<file path="src/rtl/controller_sequencer.sv">
// SAP-style controller/sequencer: six-state one-hot ring counter with a
// Moore control-word decode for the 8-bit bus datapath.
module controller_sequencer #(
    parameter logic [3:0] OP_LDA   = 4'b0000,
    parameter logic [3:0] OP_ADD   = 4'b0001,
    parameter logic [3:0] OP_SUB   = 4'b0010,
    parameter logic [3:0] OP_OUT   = 4'b1110,
    parameter logic [3:0] OP_HLT   = 4'b1111,
    parameter logic       SKIP_NOP = 1'b0
) (
    input  logic       CLK,
    input  logic       RESET,
    input  logic       run,
    input  logic       step,
    input  logic [3:0] opcode,
    output logic [5:0] tstate,
    output logic       PC_en,
    output logic       OE_PC,
    output logic       WE_MAR,
    output logic       OE_Mem,
    output logic       WE_IR,
    output logic       OE_IR,
    output logic       WE_Acc,
    output logic       OE_Acc,
    output logic       WE_Breg,
    output logic       OE_ALU,
    output logic       SUB,
    output logic       WE_OR,
    output logic       HLT,
    output logic [7:0] instr_count
);

    localparam logic [5:0] T1 = 6'b000001;
    localparam logic [5:0] T2 = 6'b000010;
    localparam logic [5:0] T3 = 6'b000100;
    localparam logic [5:0] T4 = 6'b001000;
    localparam logic [5:0] T5 = 6'b010000;
    localparam logic [5:0] T6 = 6'b100000;

    logic [5:0] r_tstate;
    logic       r_halted;
    logic       r_step_q;
    logic [7:0] r_instr_count;

    logic w_adv;
    logic w_op_undef;
    logic w_halt_now;
    logic w_wrap;

    // A step edge only matters while run is low; during run it is absorbed.
    assign w_adv = ~r_halted & (run | (step & ~r_step_q));

    assign w_op_undef = (opcode != OP_LDA) && (opcode != OP_ADD) && (opcode != OP_SUB) &&
                        (opcode != OP_OUT) && (opcode != OP_HLT);

    assign w_halt_now = (r_tstate == T4) && (opcode == OP_HLT);

    assign w_wrap = (r_tstate == T6) ||
                    (SKIP_NOP && (r_tstate == T5) && (opcode == OP_LDA)) ||
                    (SKIP_NOP && (r_tstate == T4) && ((opcode == OP_OUT) || w_op_undef));

    always_ff @(posedge CLK or negedge RESET) begin
        if (!RESET) begin
            r_tstate      <= T1;
            r_halted      <= 1'b0;
            r_step_q      <= 1'b0;
            r_instr_count <= 8'h00;
        end else begin
            r_step_q <= step;
            if (w_adv) begin
                if (w_halt_now) begin
                    r_halted <= 1'b1;
                end else if (w_wrap) begin
                    r_tstate      <= T1;
                    r_instr_count <= r_instr_count + 8'd1;
                end else begin
                    r_tstate <= {r_tstate[4:0], r_tstate[5]};
                end
            end
        end
    end

    assign tstate      = r_tstate;
    assign HLT         = r_halted;
    assign instr_count = r_instr_count;

    // Controls are forced low during reset (async abort) and once halted.
    always_comb begin
        PC_en   = 1'b0;
        OE_PC   = 1'b0;
        WE_MAR  = 1'b0;
        OE_Mem  = 1'b0;
        WE_IR   = 1'b0;
        OE_IR   = 1'b0;
        WE_Acc  = 1'b0;
        OE_Acc  = 1'b0;
        WE_Breg = 1'b0;
        OE_ALU  = 1'b0;
        SUB     = 1'b0;
        WE_OR   = 1'b0;
        if (RESET && !r_halted) begin
            case (r_tstate)
                T1: begin
                    OE_PC  = 1'b1;
                    WE_MAR = 1'b1;
                end
                T2: PC_en = 1'b1;
                T3: begin
                    OE_Mem = 1'b1;
                    WE_IR  = 1'b1;
                end
                T4: begin
                    if ((opcode == OP_LDA) || (opcode == OP_ADD) || (opcode == OP_SUB)) begin
                        OE_IR  = 1'b1;
                        WE_MAR = 1'b1;
                    end else if (opcode == OP_OUT) begin
                        OE_Acc = 1'b1;
                        WE_OR  = 1'b1;
                    end
                end
                T5: begin
                    if (opcode == OP_LDA) begin
                        OE_Mem = 1'b1;
                        WE_Acc = 1'b1;
                    end else if ((opcode == OP_ADD) || (opcode == OP_SUB)) begin
                        OE_Mem  = 1'b1;
                        WE_Breg = 1'b1;
                        SUB     = (opcode == OP_SUB);
                    end
                end
                T6: begin
                    if ((opcode == OP_ADD) || (opcode == OP_SUB)) begin
                        OE_ALU = 1'b1;
                        WE_Acc = 1'b1;
                        SUB    = (opcode == OP_SUB);
                    end
                end
                default: ;
            endcase
        end
    end

endmodule

</file>
<file path="config.mk">
export PLATFORM = ihp-sg13g2
export DESIGN_NAME = controller_sequencer
export DESIGN_NICKNAME = d
export VERILOG_FILES = /design/src/rtl/controller_sequencer.sv
export SDC_FILE = /design/constraint.sdc
export NUM_CORES = 1
export LEC_CHECK = 0
export BUFFER_PORTS_ARGS = -buffer_cell sg13g2_buf_4
export CAP_MARGIN = 20
export CORE_AREA = 18 18 81 84
export CTS_CLUSTER_DIAMETER = 60
export DETAILED_ROUTE_END_ITERATION = 8
export DIE_AREA = 0 0 99 102
export PLACE_DENSITY_LB_ADDON = 0.1
export SYNTH_ARGS = -nofsm -noshare
export SYNTH_HDL_FRONTEND = slang
export SYNTH_SLANG_ARGS = --single-unit
</file>
<file path="constraint.sdc">
create_clock -name CLK -period 0.85 [get_ports CLK]
set_input_delay 0 -clock CLK [delete_from_list [all_inputs] [get_ports CLK]]
set_output_delay 0 -clock CLK [all_outputs]
set_load 0.02 [all_outputs]
</file>
Yosys cells after proc, flatten, opt, wreduce, memory -nomap -nowiden
Index checks and enable logic that the tools add are counted.
W data, S select, Z words.
{ "totals": {"ff_bits": 16, "input_bits": 8, "output_inout_bits": 27} }
{ "classes": {"n_addsub": 1, "n_eq_ne": 10, "n_mux": 32, "n_bitwise": 6, "reduce_logical": 10} }
{ "ops": {"columns": ["cell", "count"], "rows": [
  ["$mux W1", 27],
  ["$add A8 B1 Y8 const B", 1],
  ["$eq A4 B4 Y1 const B", 2],
  ["$pmux W1 S2", 4],
  ["$eq A6 B1 Y1 const B", 1],
  ["$eq A6 B2 Y1 const B", 1],
  ["$eq A6 B3 Y1 const B", 1],
  ["$eq A6 B4 Y1 const B", 1],
  ["$eq A6 B5 Y1 const B", 1],
  ["$eq A6 B6 Y1 const B", 1],
  ["$mux W6", 1],
  ["$eq A4 B1 Y1 const B", 1],
  ["$eq A4 B2 Y1 const B", 1],
  ["$logic_not A4 Y1", 1],
  ["$reduce_and A2 Y1", 2],
  ["$logic_or A1 B1 Y1", 3],
  ["$not A1 Y1", 3],
  ["$reduce_and A3 Y1", 1],
  ["$and A1 B1 Y1", 2],
  ["$logic_and A1 B1 Y1", 2],
  ["$logic_not A1 Y1", 1],
  ["$or A1 B1 Y1", 1]
]} }

Depth between registers and ports, before layout
Gate-level depths: netlist (run 1).
{ "depth": {"word_depth": 6, "ltp_mapped": 5} }

Worst setup path before layout (run 1)
OpenSTA, ideal clock, no wires.
{ "synth_path": {"path_kind": "reg2out", "start": "register r_tstate[2] (netlist: tstate[2])", "end": "output WE_OR", "arrival_time_ns": 1.154, "slack_ns": -0.304, "path_stages_with_launch": 5, "n_path_buf": 1, "path_cell_list": "dfrbpq_1 or2_1 or3_1 nor4_1 buf_1"} }
{ "synth_between": {"elab_chain_len": 3} }
{ "synth_lines": {"columns": ["item", "line", "source"], "rows": [
  ["start: declaration", "40", "logic [5:0] r_tstate;"],
  ["start signal: assignment", "77", "r_tstate <= {r_tstate[4:0], r_tstate[5]};"],
  ["$eq A6 B4 Y1", null, null],
  ["$mux W1 (2 in a row)", null, null],
  ["end: declaration", "28", "output logic WE_OR,"]
]} }
No other way between the ends.

Worst setup path in the final report (run 1)
{ "layout_path": {"start": "register r_tstate[1] (netlist: tstate[1])", "end": "output SUB"} }
{ "layout_between": {"elab_chain_len": 3, "word_cells_on_any_way": 4} }
{ "layout_lines": {"columns": ["item", "line", "source"], "rows": [
  ["$eq A6 B6 Y1 / $eq A6 B5 Y1 (equally long branches)", "102", "case (r_tstate)"],
  ["$pmux W1 S2 *", "102", null],
  ["$mux W1 *", "101", "if (RESET && !r_halted) begin"],
  ["end: declaration", "27", "output logic SUB,"]
]} }
Every way passes the cells marked *; elsewhere a longest branch is shown, timed or not.

==> impl_metrics.toml, run 1 <==
[routing]
first_pass_iters = 4
drc = 0
wl_per_cell_um = 21.01
via_per_inst = 5.148
totalWireLength_um = 4265
metal3_length_um = 1614
drt_first_iter_violations = 67
drtAntennaViolNets = 0
drt-metal2-wl_um = 2576
dr_wl_metal4_um = 74
vias = 1045

[clocking]
clockBufferDepth = 2
clk_pin_slew_ns = 0.06
insertion_delay_ns = 0.19
cts_buffers = 5
clockRootBuffer = "buf_2"
clock-sinks = 16
cts_tree = "done"
htree_levels = 2

[logic_synthesis]
synth_fp_nets = 112
yosysTopAreaCellShare_pct = 47.58
synth-seq-area-share_pct = 47.58
synth_cells = 104
synth-seq-cells = 16
synth_area_mm2 = 0.001647
synth_warnings = 1
yosys.area.top_type = "dfrbpq_1"
syn_area_per_cell_um2 = 15.84
synth.top_cells.by_area = "dfrbpq_1, xor2_1, o21ai_1, inv_1, nand2_1"
synth_cell_types = 27

[sta]
worst_pin_slew_ns = 0.1945
rsz0062_at_grt = "true"
hold_violations = 0
relSlewSlack_pct = 92.24
finClkSkew_ns = 0.01140
slew_viol_final = 0
fin_crit_ns = 1.100
fmax_mhz = 909.0
drv_fanout = 0
final-setup-viol-count = 23
worst_slack_ns = -0.2501
whs_ns = 0.1004
period_share_pct = 129.4

[global_route]
antenna_found_initial = 0
grt.total_usage_pct = 5.945
grt_max_degree = 9
overflow = 0
grt_pass1_wl_um = 6552
grt_pass1_vias = 1067

[outcome]
violations = "negative setup slack"
outcome = "finished with violations"

[place]
io_buffer_count = 34
dp_hpwl_um = 3132
dp_cells = 167
gp_congestion = 0.4675
place_area_mm2 = 0.002442

[floorplan]
die_h_um = 102
die_w_um = 99
die_area_mm2 = 0.01010
tapCellCount = 0
core_area_mm2 = 0.004010
initial_utilization_pct = 41.09
num_rows = 17
num_io_pins = 35

[pwr]
peakVddDrop_v = 0.002785
power_density_mw_per_mm2 = 462.9
leakagePower_nw = 89.23

[setup_path]
reg2reg_depth = 8
path_cells = "buf_1 > nor2_2 > nand4_1 > buf_4 > buf_8 > buf_8 > a21oi_2 > buf_8"
required_ns = 0.85
crit_fanout = 3
cp-end-kind = "primary output"
critPathMaxStageDelay_ns = 0.20
worst_path_most_repeated_cell = "buf_8"
ff2ff_setup_slack_ns = -0.22
reg2reg_from = "tstate[1]"
critical-path-top-delay-family = "buffers and inverters"
crit_type = "flop to primary output"
crit_arrival_ns = 1.10
slowest_stage = "dfrbpq_2"
critPathBufInv = 5
startpoint_type = "flop"
worstReg2RegEnd = "instr_count[2]"

[final_layout]
antennaDiodeCount = 0
finalNetCount = 210
drive_gt1_share_pct = 44.83
area_delta_synth_final_pct = 81.61
stdcell_count = 203
fin_area_mm2 = 0.002992
final.fill_count = 186

[hold_path]
min_path_type = "input pin to flop"
hold_depth = 3
whs_endpoint = "tstate[4]"
holdCritStartpoint = "opcode[0]"

[flow_run]
drv_cap = 0
## stage by stage
| stage | total power, mW | setup WS (ns) | utilization (%) | setup TNS, ns |
|---|---|---|---|---|
| 5_1_grt | 1.435 | -0.3184 | 74.62 | -5.963 |
| 6_report | 1.385 | -0.2501 | 74.62 | -4.335 |
| 2_1_floorplan | 1.019 | -0.1130 | - | -0.4789 |
| 4_1_cts | 1.383 | -0.2098 | 70.27 | -3.025 |
| 3_5_place_dp | 1.055 | -0.06078 | 60.91 | -0.4171 |
| 3_3_place_gp | 1.053 | -0.05349 | 60.91 | -0.2742 |
## layout make-up
cell class	instances	area, um^2	area share (%)
inverters	12	68.95	2.304
clock buffers	8	67.13	2.244
multi-input cells	73	899.9	30.08
repair buffers	94	1159	38.75
flip-flops and latches	16	796.5	26.62
## tightest hold or removal path, delay by kind of cell
family,cells,cell delay (ns)
muxes,1,0.10
buffers and inverters,1,0.09
AOI/OAI and AO/OA,1,0.07
## state kept, by name, indices dropped and copies added (netlist names)
| signal | count |
|---|---|
| instr_count | 8 |
| HLT | 1 |
| r_step_q | 1 |
| tstate | 6 |
## logic make-up (layout without fill, tap and decap cells)
logic type | after synthesis | count (layout) | synth area share (%)
xor+xnor | 8 | 8 | 7.049
buf+inv | 15 | 114 | 5.727
simple gates | 48 | 48 | 28.41
flops | 16 | 16 | 47.58
compound gates | 14 | 14 | 7.817
mux | 3 | 3 | 3.414
## worst max path at each step
| stage | from | end | slack (ns) | depth (start not counted) |
|---|---|---|---|---|
| 4_1_cts | tstate[4] | WE_IR | -0.21 | 7 |
| 3_3_place_gp | tstate[2] | tstate[3] | -0.05 | 4 |
| 2_1_floorplan | tstate[5] | WE_OR | -0.11 | 4 |
| 6_report | tstate[1] | SUB | -0.25 | 8 |
| 3_5_place_dp | r_step_q | tstate[5] | -0.06 | 4 |
| 5_1_grt | tstate[1] | SUB | -0.32 | 8 |
## power breakdown
part,internal (mW),switching (mW),total (mW)
combinational,0.0280,0.0270,0.0551
clock,0.156,0.179,0.335
sequential,0.994,0.000723,0.995
total,1.18,0.207,1.39
## timing repair
| action | CTS | global route |
|---|---|---|
| pin swaps | 22 | 13 |
| setup buffers | 17 | 9 |
| resized for setup | 28 | 13 |
| hold buffers | 1 | 2 |
| setup endpoints to repair | 24 | 27 |
| endpoints found under the hold margin | 1 | 4 |
## layout by cell type, fill, tap and decap left out, drive strengths merged, types with 4 or more instances in the layout
master,Yosys,final
nand2b,4,4
xor2,6,6
nor4,6,6
o21ai,9,9
nor3,5,5
nor2,9,9
nand3,5,5
buf,3,99
dfrbpq,16,16
inv,12,12
nand2,8,8
a21oi,4,4
## Yosys cell counts
library cell and count:
nor2_2 2, mux2_2 1, nor2b_1 1, and4_1 1
nand2b_1 3, xor2_1 6, inv_1 12, or2_1 3
dfrbpq_1 16, nor2b_2 1, nor2_1 7, nor4_2 1
nor3_1 5, nand4_1 1, xnor2_1 2, nand2_1 8
nand2b_2 1, buf_1 2, mux2_1 2, o21ai_1 9
a22oi_1 1, or3_1 2, nand3_1 5, nor4_1 5
buf_4 1, or4_1 2, a21oi_1 4
## metal layers
metal   share of wire, %  track usage (%)  vias to the layer above
Metal4               1.7                0                        0
Metal2                60            15.75                      470
Metal5                 0                0                        -
Metal3                38            8.733                       14
Metal1                 -                -                      561
(Power assumes the default switching activity.)
==> run 2, diff against run 1 <==
--- a/config.mk
+++ b/config.mk
@@ -5,7 +5,7 @@
 export SDC_FILE = /design/constraint.sdc
 export NUM_CORES = 1
 export LEC_CHECK = 0
-export BUFFER_PORTS_ARGS = -buffer_cell sg13g2_buf_4
+export BUFFER_PORTS_ARGS = -buffer_cell sg13g2_buf_2
 export CAP_MARGIN = 20
 export CORE_AREA = 18 18 81 84
 export CTS_CLUSTER_DIAMETER = 60
==> impl_metrics.toml, run 2 (synthesized netlist as in run 1, its figures left out) <==
[routing]
drt_first_iter_violations = 48
wl_per_cell_um = 20.77
first_pass_iters = 4
drt-metal2-wl_um = 2330
metal3_length_um = 1591
drtAntennaViolNets = 0
drc = 0
vias = 946
totalWireLength_um = 3947
via_per_inst = 4.979
dr_wl_metal4_um = 26

[sta]
finClkSkew_ns = 0.01315
fin_crit_ns = 1.097
hold_violations = 0
drv_fanout = 0
tns_ns = -4.378
rsz0062_at_grt = "true"
worst_slack_ns = -0.2466
relSlewSlack_pct = 90.96
slew_viol_final = 0
worst_pin_slew_ns = 0.2266
period_share_pct = 129.0
final-setup-viol-count = 25
fmax_mhz = 911.9

[clocking]
clk_pin_slew_ns = 0.06
cts_tree = "done"
clock-sinks = 16
clockRootBuffer = "buf_2"
cts_buffers = 5
htree_levels = 2
clockBufferDepth = 2
insertion_delay_ns = 0.19

[place]
io_buffer_count = 34
gp_congestion = 0.4715
dp_cells = 167
dp_hpwl_um = 3049
place_area_mm2 = 0.002270

[final_layout]
antennaDiodeCount = 0
area_delta_synth_final_pct = 61.56
finalNetCount = 197
final_common_cell = "buf_2"
layout_common_cells = "buf_2, buf_1, inv_1"
largest_reg_flops = 8
fin_util_pct = 66.38
stdcell_count = 190
drive_gt1_share_pct = 43.16
fin_area_mm2 = 0.002662

[floorplan]
num_io_pins = 35
die_area_mm2 = 0.01010
tapCellCount = 0
die_h_um = 102
core_area_mm2 = 0.004010
die_w_um = 99
num_rows = 17
initial_utilization_pct = 41.09

[pwr]
peakVddDrop_v = 0.003800
power_density_mw_per_mm2 = 516.7
leakagePower_nw = 99.99
power.total_mw = 1.375

[global_route]
grt_pass1_wl_um = 6458
grt_max_degree = 9
overflow = 0
grt_pass1_vias = 1056
antenna_found_initial = 0
grt.total_usage_pct = 5.809

[outcome]
violations = "negative setup slack"
outcome = "finished with violations"

[setup_path]
crit_type = "flop to primary output"
critPathMaxStageDelay_ns = 0.21
crit_cells = 6
startpoint_type = "flop"
reg2reg_depth = 9
path_cells = "buf_2 > buf_2 > nand2b_2 > or3_1 > o21ai_1 > buf_2"
cp-end-kind = "primary output"
required_ns = 0.85
worst_path_most_repeated_cell = "buf_2"
slowest_stage = "or3_1"
crit_fanout = 3
critical-path-top-delay-family = "simple AND/OR/NAND/NOR gates"
critPathBufInv = 3
crit_arrival_ns = 1.10

[hold_path]
min_path_type = "input pin to flop"
hold_depth = 3

[flow_run]
drv_cap = 0
==> run 2: changes by cell type in the layout (fill, tap and decap cells not counted), sizes merged <==
cell	delta
buf	-11
dlygate4sd3	-2
==> run 2: metrics by stage <==
stage                     hold WS, ns  worst slack [ns]
after detailed placement      0.09841          -0.05267
after CTS                     0.01783           -0.2322
after floorplan               0.03223           -0.1130
after global routing          0.01134           -0.3345
final                         0.01693           -0.2466
after global placement        0.09739          -0.03571
==> run 2: area by class of cell <==
class / instances / area, um^2
Timing Repair Buffer: 81 / 849.1
Inverter: 12 / 65.32
Fill cell: 220 / 1348
Multi-Input combinational cell: 73 / 885.4
Clock buffer: 8 / 67.13
Sequential cell: 16 / 794.7
==> run 2: metal layers <==
| metal | up-vias | track usage [%] | part of all wire [%] |
|---|---|---|---|
| Metal1 | 534 | - | - |
| Metal2 | 406 | 14.86 | 59 |
| Metal3 | 6 | 8.956 | 40 |
| Metal4 | 0 | 0 | 0.66 |
| Metal5 | - | 0 | 0 |
==> run 2: path summary, 6_finish.rpt <==
kind / start / to / slack, ns
setup reg to reg: tstate[3] / instr_count[4] / -0.22
hold reg to reg: instr_count[7] / instr_count[7] / 0.28
min in group asynchronous: RESET / tstate[3] / 0.03
setup / recovery: tstate[3] / OE_Mem / -0.25
hold / removal: opcode[0] / HLT / 0.02
max in group asynchronous: RESET / instr_count[7] / 0.31
==> run 2: worst reg2reg max path, stage delays in order, from the launching register on <==
cell and delay (ns):
dfrbpq_2 0.20, buf_1 0.07, nor2_2 0.06, nand4_1 0.11
buf_4 0.11, buf_8 0.08, buf_16 0.07, buf_1 0.07
nor3_2 0.08, xnor2_1 0.10
==> run 2: where the power goes <==
| group | total (mW) | internal, mW | switching (mW) |
|---|---|---|---|
| clock network | 0.339 | 0.156 | 0.183 |
| registers | 0.994 | 0.993 | 0.000672 |
| logic | 0.0426 | 0.0169 | 0.0257 |
| total | 1.38 | 1.17 | 0.210 |
==> run 2: timing repair <==
item | 4_1_cts | 5_1_grt
setup endpoints to repair | 22 | 28
pin swaps | 16 | 15
endpoints found under the hold margin | 1 | 0
setup buffers | 14 | 2
gates resized for setup | 17 | 10
hold buffers | 1 | 0
==> run 3, diff against run 2 <==
--- a/config.mk
+++ b/config.mk
@@ -7,11 +7,12 @@
 export LEC_CHECK = 0
 export BUFFER_PORTS_ARGS = -buffer_cell sg13g2_buf_2
 export CAP_MARGIN = 20
-export CORE_AREA = 18 18 81 84
+export CORE_AREA = 20 20 83 86
 export CTS_CLUSTER_DIAMETER = 60
 export DETAILED_ROUTE_END_ITERATION = 8
-export DIE_AREA = 0 0 99 102
-export PLACE_DENSITY_LB_ADDON = 0.1
+export DIE_AREA = 0 0 103 106
+export PLACE_DENSITY = 0.72
+export SETUP_SLACK_MARGIN = 0.02
 export SYNTH_ARGS = -nofsm -noshare
 export SYNTH_HDL_FRONTEND = slang
 export SYNTH_SLANG_ARGS = --single-unit
==> impl_metrics.toml, run 3 (synthesized netlist as in run 1, its figures left out) <==
[final_layout]
layout_common_cells = "buf_2, buf_1, inv_1"
drive_gt1_share_pct = 47.96
ff_latch_area_um2 = 796.5
largest_reg_flops = 8
fin_util_pct = 71.78
final.fill_count = 179
multi_input_area_um2 = 907.2
finalNetCount = 203
antennaDiodeCount = 0
area_delta_synth_final_pct = 64.43
final_common_cell = "buf_2"

[sta]
drv_fanout = 0
worst_slack_ns = -0.2636
period_share_pct = 131.0
whs_ns = 0.03976
fmax_mhz = 898.0
rsz0062_at_grt = "true"
fin_crit_ns = 1.114
hold_violations = 0
final-setup-viol-count = 24
finClkSkew_ns = 0.007263
slew_viol_final = 0
worst_pin_slew_ns = 0.2021
relSlewSlack_pct = 91.94

[global_route]
overflow = 0
antenna_found_initial = 0
grt.total_usage_pct = 5.693
grt_max_degree = 8
grt_pass1_wl_um = 6616
grt_pass1_vias = 1021

[floorplan]
core_area_mm2 = 0.003774
die_w_um = 103
die_area_mm2 = 0.01092
initial_utilization_pct = 43.65
die_h_um = 106
num_io_pins = 35
tapCellCount = 0
num_rows = 16

[pwr]
power.total_mw = 1.357
power_density_mw_per_mm2 = 500.8
peakVddDrop_v = 0.004143
leakagePower_nw = 86.26

[setup_path]
startpoint_type = "flop"
slowest_stage = "or4_1"
required_ns = 0.85
cp-end-kind = "primary output"
crit_type = "flop to primary output"
path_cells = "nor2_2 > buf_1 > nand3_1 > or4_1 > o21ai_1 > buf_2"
crit_fanout = 3
crit_arrival_ns = 1.11
critPathBufInv = 2
critical-path-top-delay-family = "simple AND/OR/NAND/NOR gates"
critPathMaxStageDelay_ns = 0.25

[routing]
wl_per_cell_um = 23.10
drc = 0
first_pass_iters = 4
via_per_inst = 5.383
drtAntennaViolNets = 0
vias = 1055
totalWireLength_um = 4527
drt_first_iter_violations = 39

[place]
io_buffer_count = 34
gp_congestion = 0.5212
dp_hpwl_um = 3391

[clocking]
clockRootBuffer = "buf_2"
clock-sinks = 16
clk_pin_slew_ns = 0.05
clockBufferDepth = 2
cts_buffers = 5
cts_tree = "done"
htree_levels = 2
insertion_delay_ns = 0.18

[outcome]
violations = "negative setup slack"
outcome = "finished with violations"

[hold_path]
min_path_type = "input pin to flop"

[flow_run]
drv_cap = 0
==> run 3: changes by cell type in the layout (fill, tap and decap cells not counted), sizes merged <==
cell	change
buf	+6
==> run 3: cell type report <==
class / count / area share, %
multi-input cells: 73 / 33.49
inverters: 12 / 2.545
repair buffers: 87 / 32.08
flip-flops and latches: 16 / 29.40
clock buffers: 8 / 2.478
==> run 3: worst min-delay path, delay by kind of cell <==
| family | cells | cell delay, ns |
|---|---|---|
| buffers and inverters | 1 | 0.10 |
| and+or+nand+nor | 2 | 0.10 |
==> run 3: path summary, 6_finish.rpt <==
path                                startpoint  cells past startpoint  slack [ns]             end
worst min-delay path                 opcode[0]                      3        0.04             HLT
worst max register to register       tstate[3]                      7       -0.21  instr_count[6]
max in group asynchronous                RESET                      3        0.40  instr_count[4]
min in group asynchronous                RESET                      1        0.06             HLT
worst max-delay path                 tstate[3]                      6       -0.26          WE_MAR
worst min register to register  instr_count[7]                      1        0.29  instr_count[7]
==> run 3: repair_timing <==
| action | in CTS | in global routing |
|---|---|---|
| hold buffers | 1 | 0 |
| setup buffers | 13 | 7 |
| hold endpoints to repair | 1 | 0 |
| gates resized for setup | 17 | 23 |
| pin swaps | 14 | 22 |
| setup endpoints to repair | 27 | 27 |
==> run 3: routing by layer <==
layer   up-vias  wire, um  global-route usage [%]
Metal1      550         -                       -
Metal5        -         0                       0
Metal2      483      2679                   16.46
Metal4        0        96                       0
Metal3       22      1750                   7.670
==> run 3: stage by stage <==
step	setup slack [ns]	cells	TNS [ns]	area, um^2
floorplan	-0.1130	104	-0.4802	1738
global placement	-0.04974	171	-0.1543	2293
detailed placement	-0.07563	171	-0.6441	2293
CTS	-0.1909	192	-2.959	2549
global route	-0.3302	196	-5.396	2709
finish	-0.2636	196	-3.997	2709
==> run 3: power breakdown <==
part           internal (mW)  switching, mW  total (mW)
combinational         0.0174         0.0258      0.0432
sequential             0.995       0.000664       0.996
clock                  0.155          0.162       0.318
total                   1.17          0.189        1.36
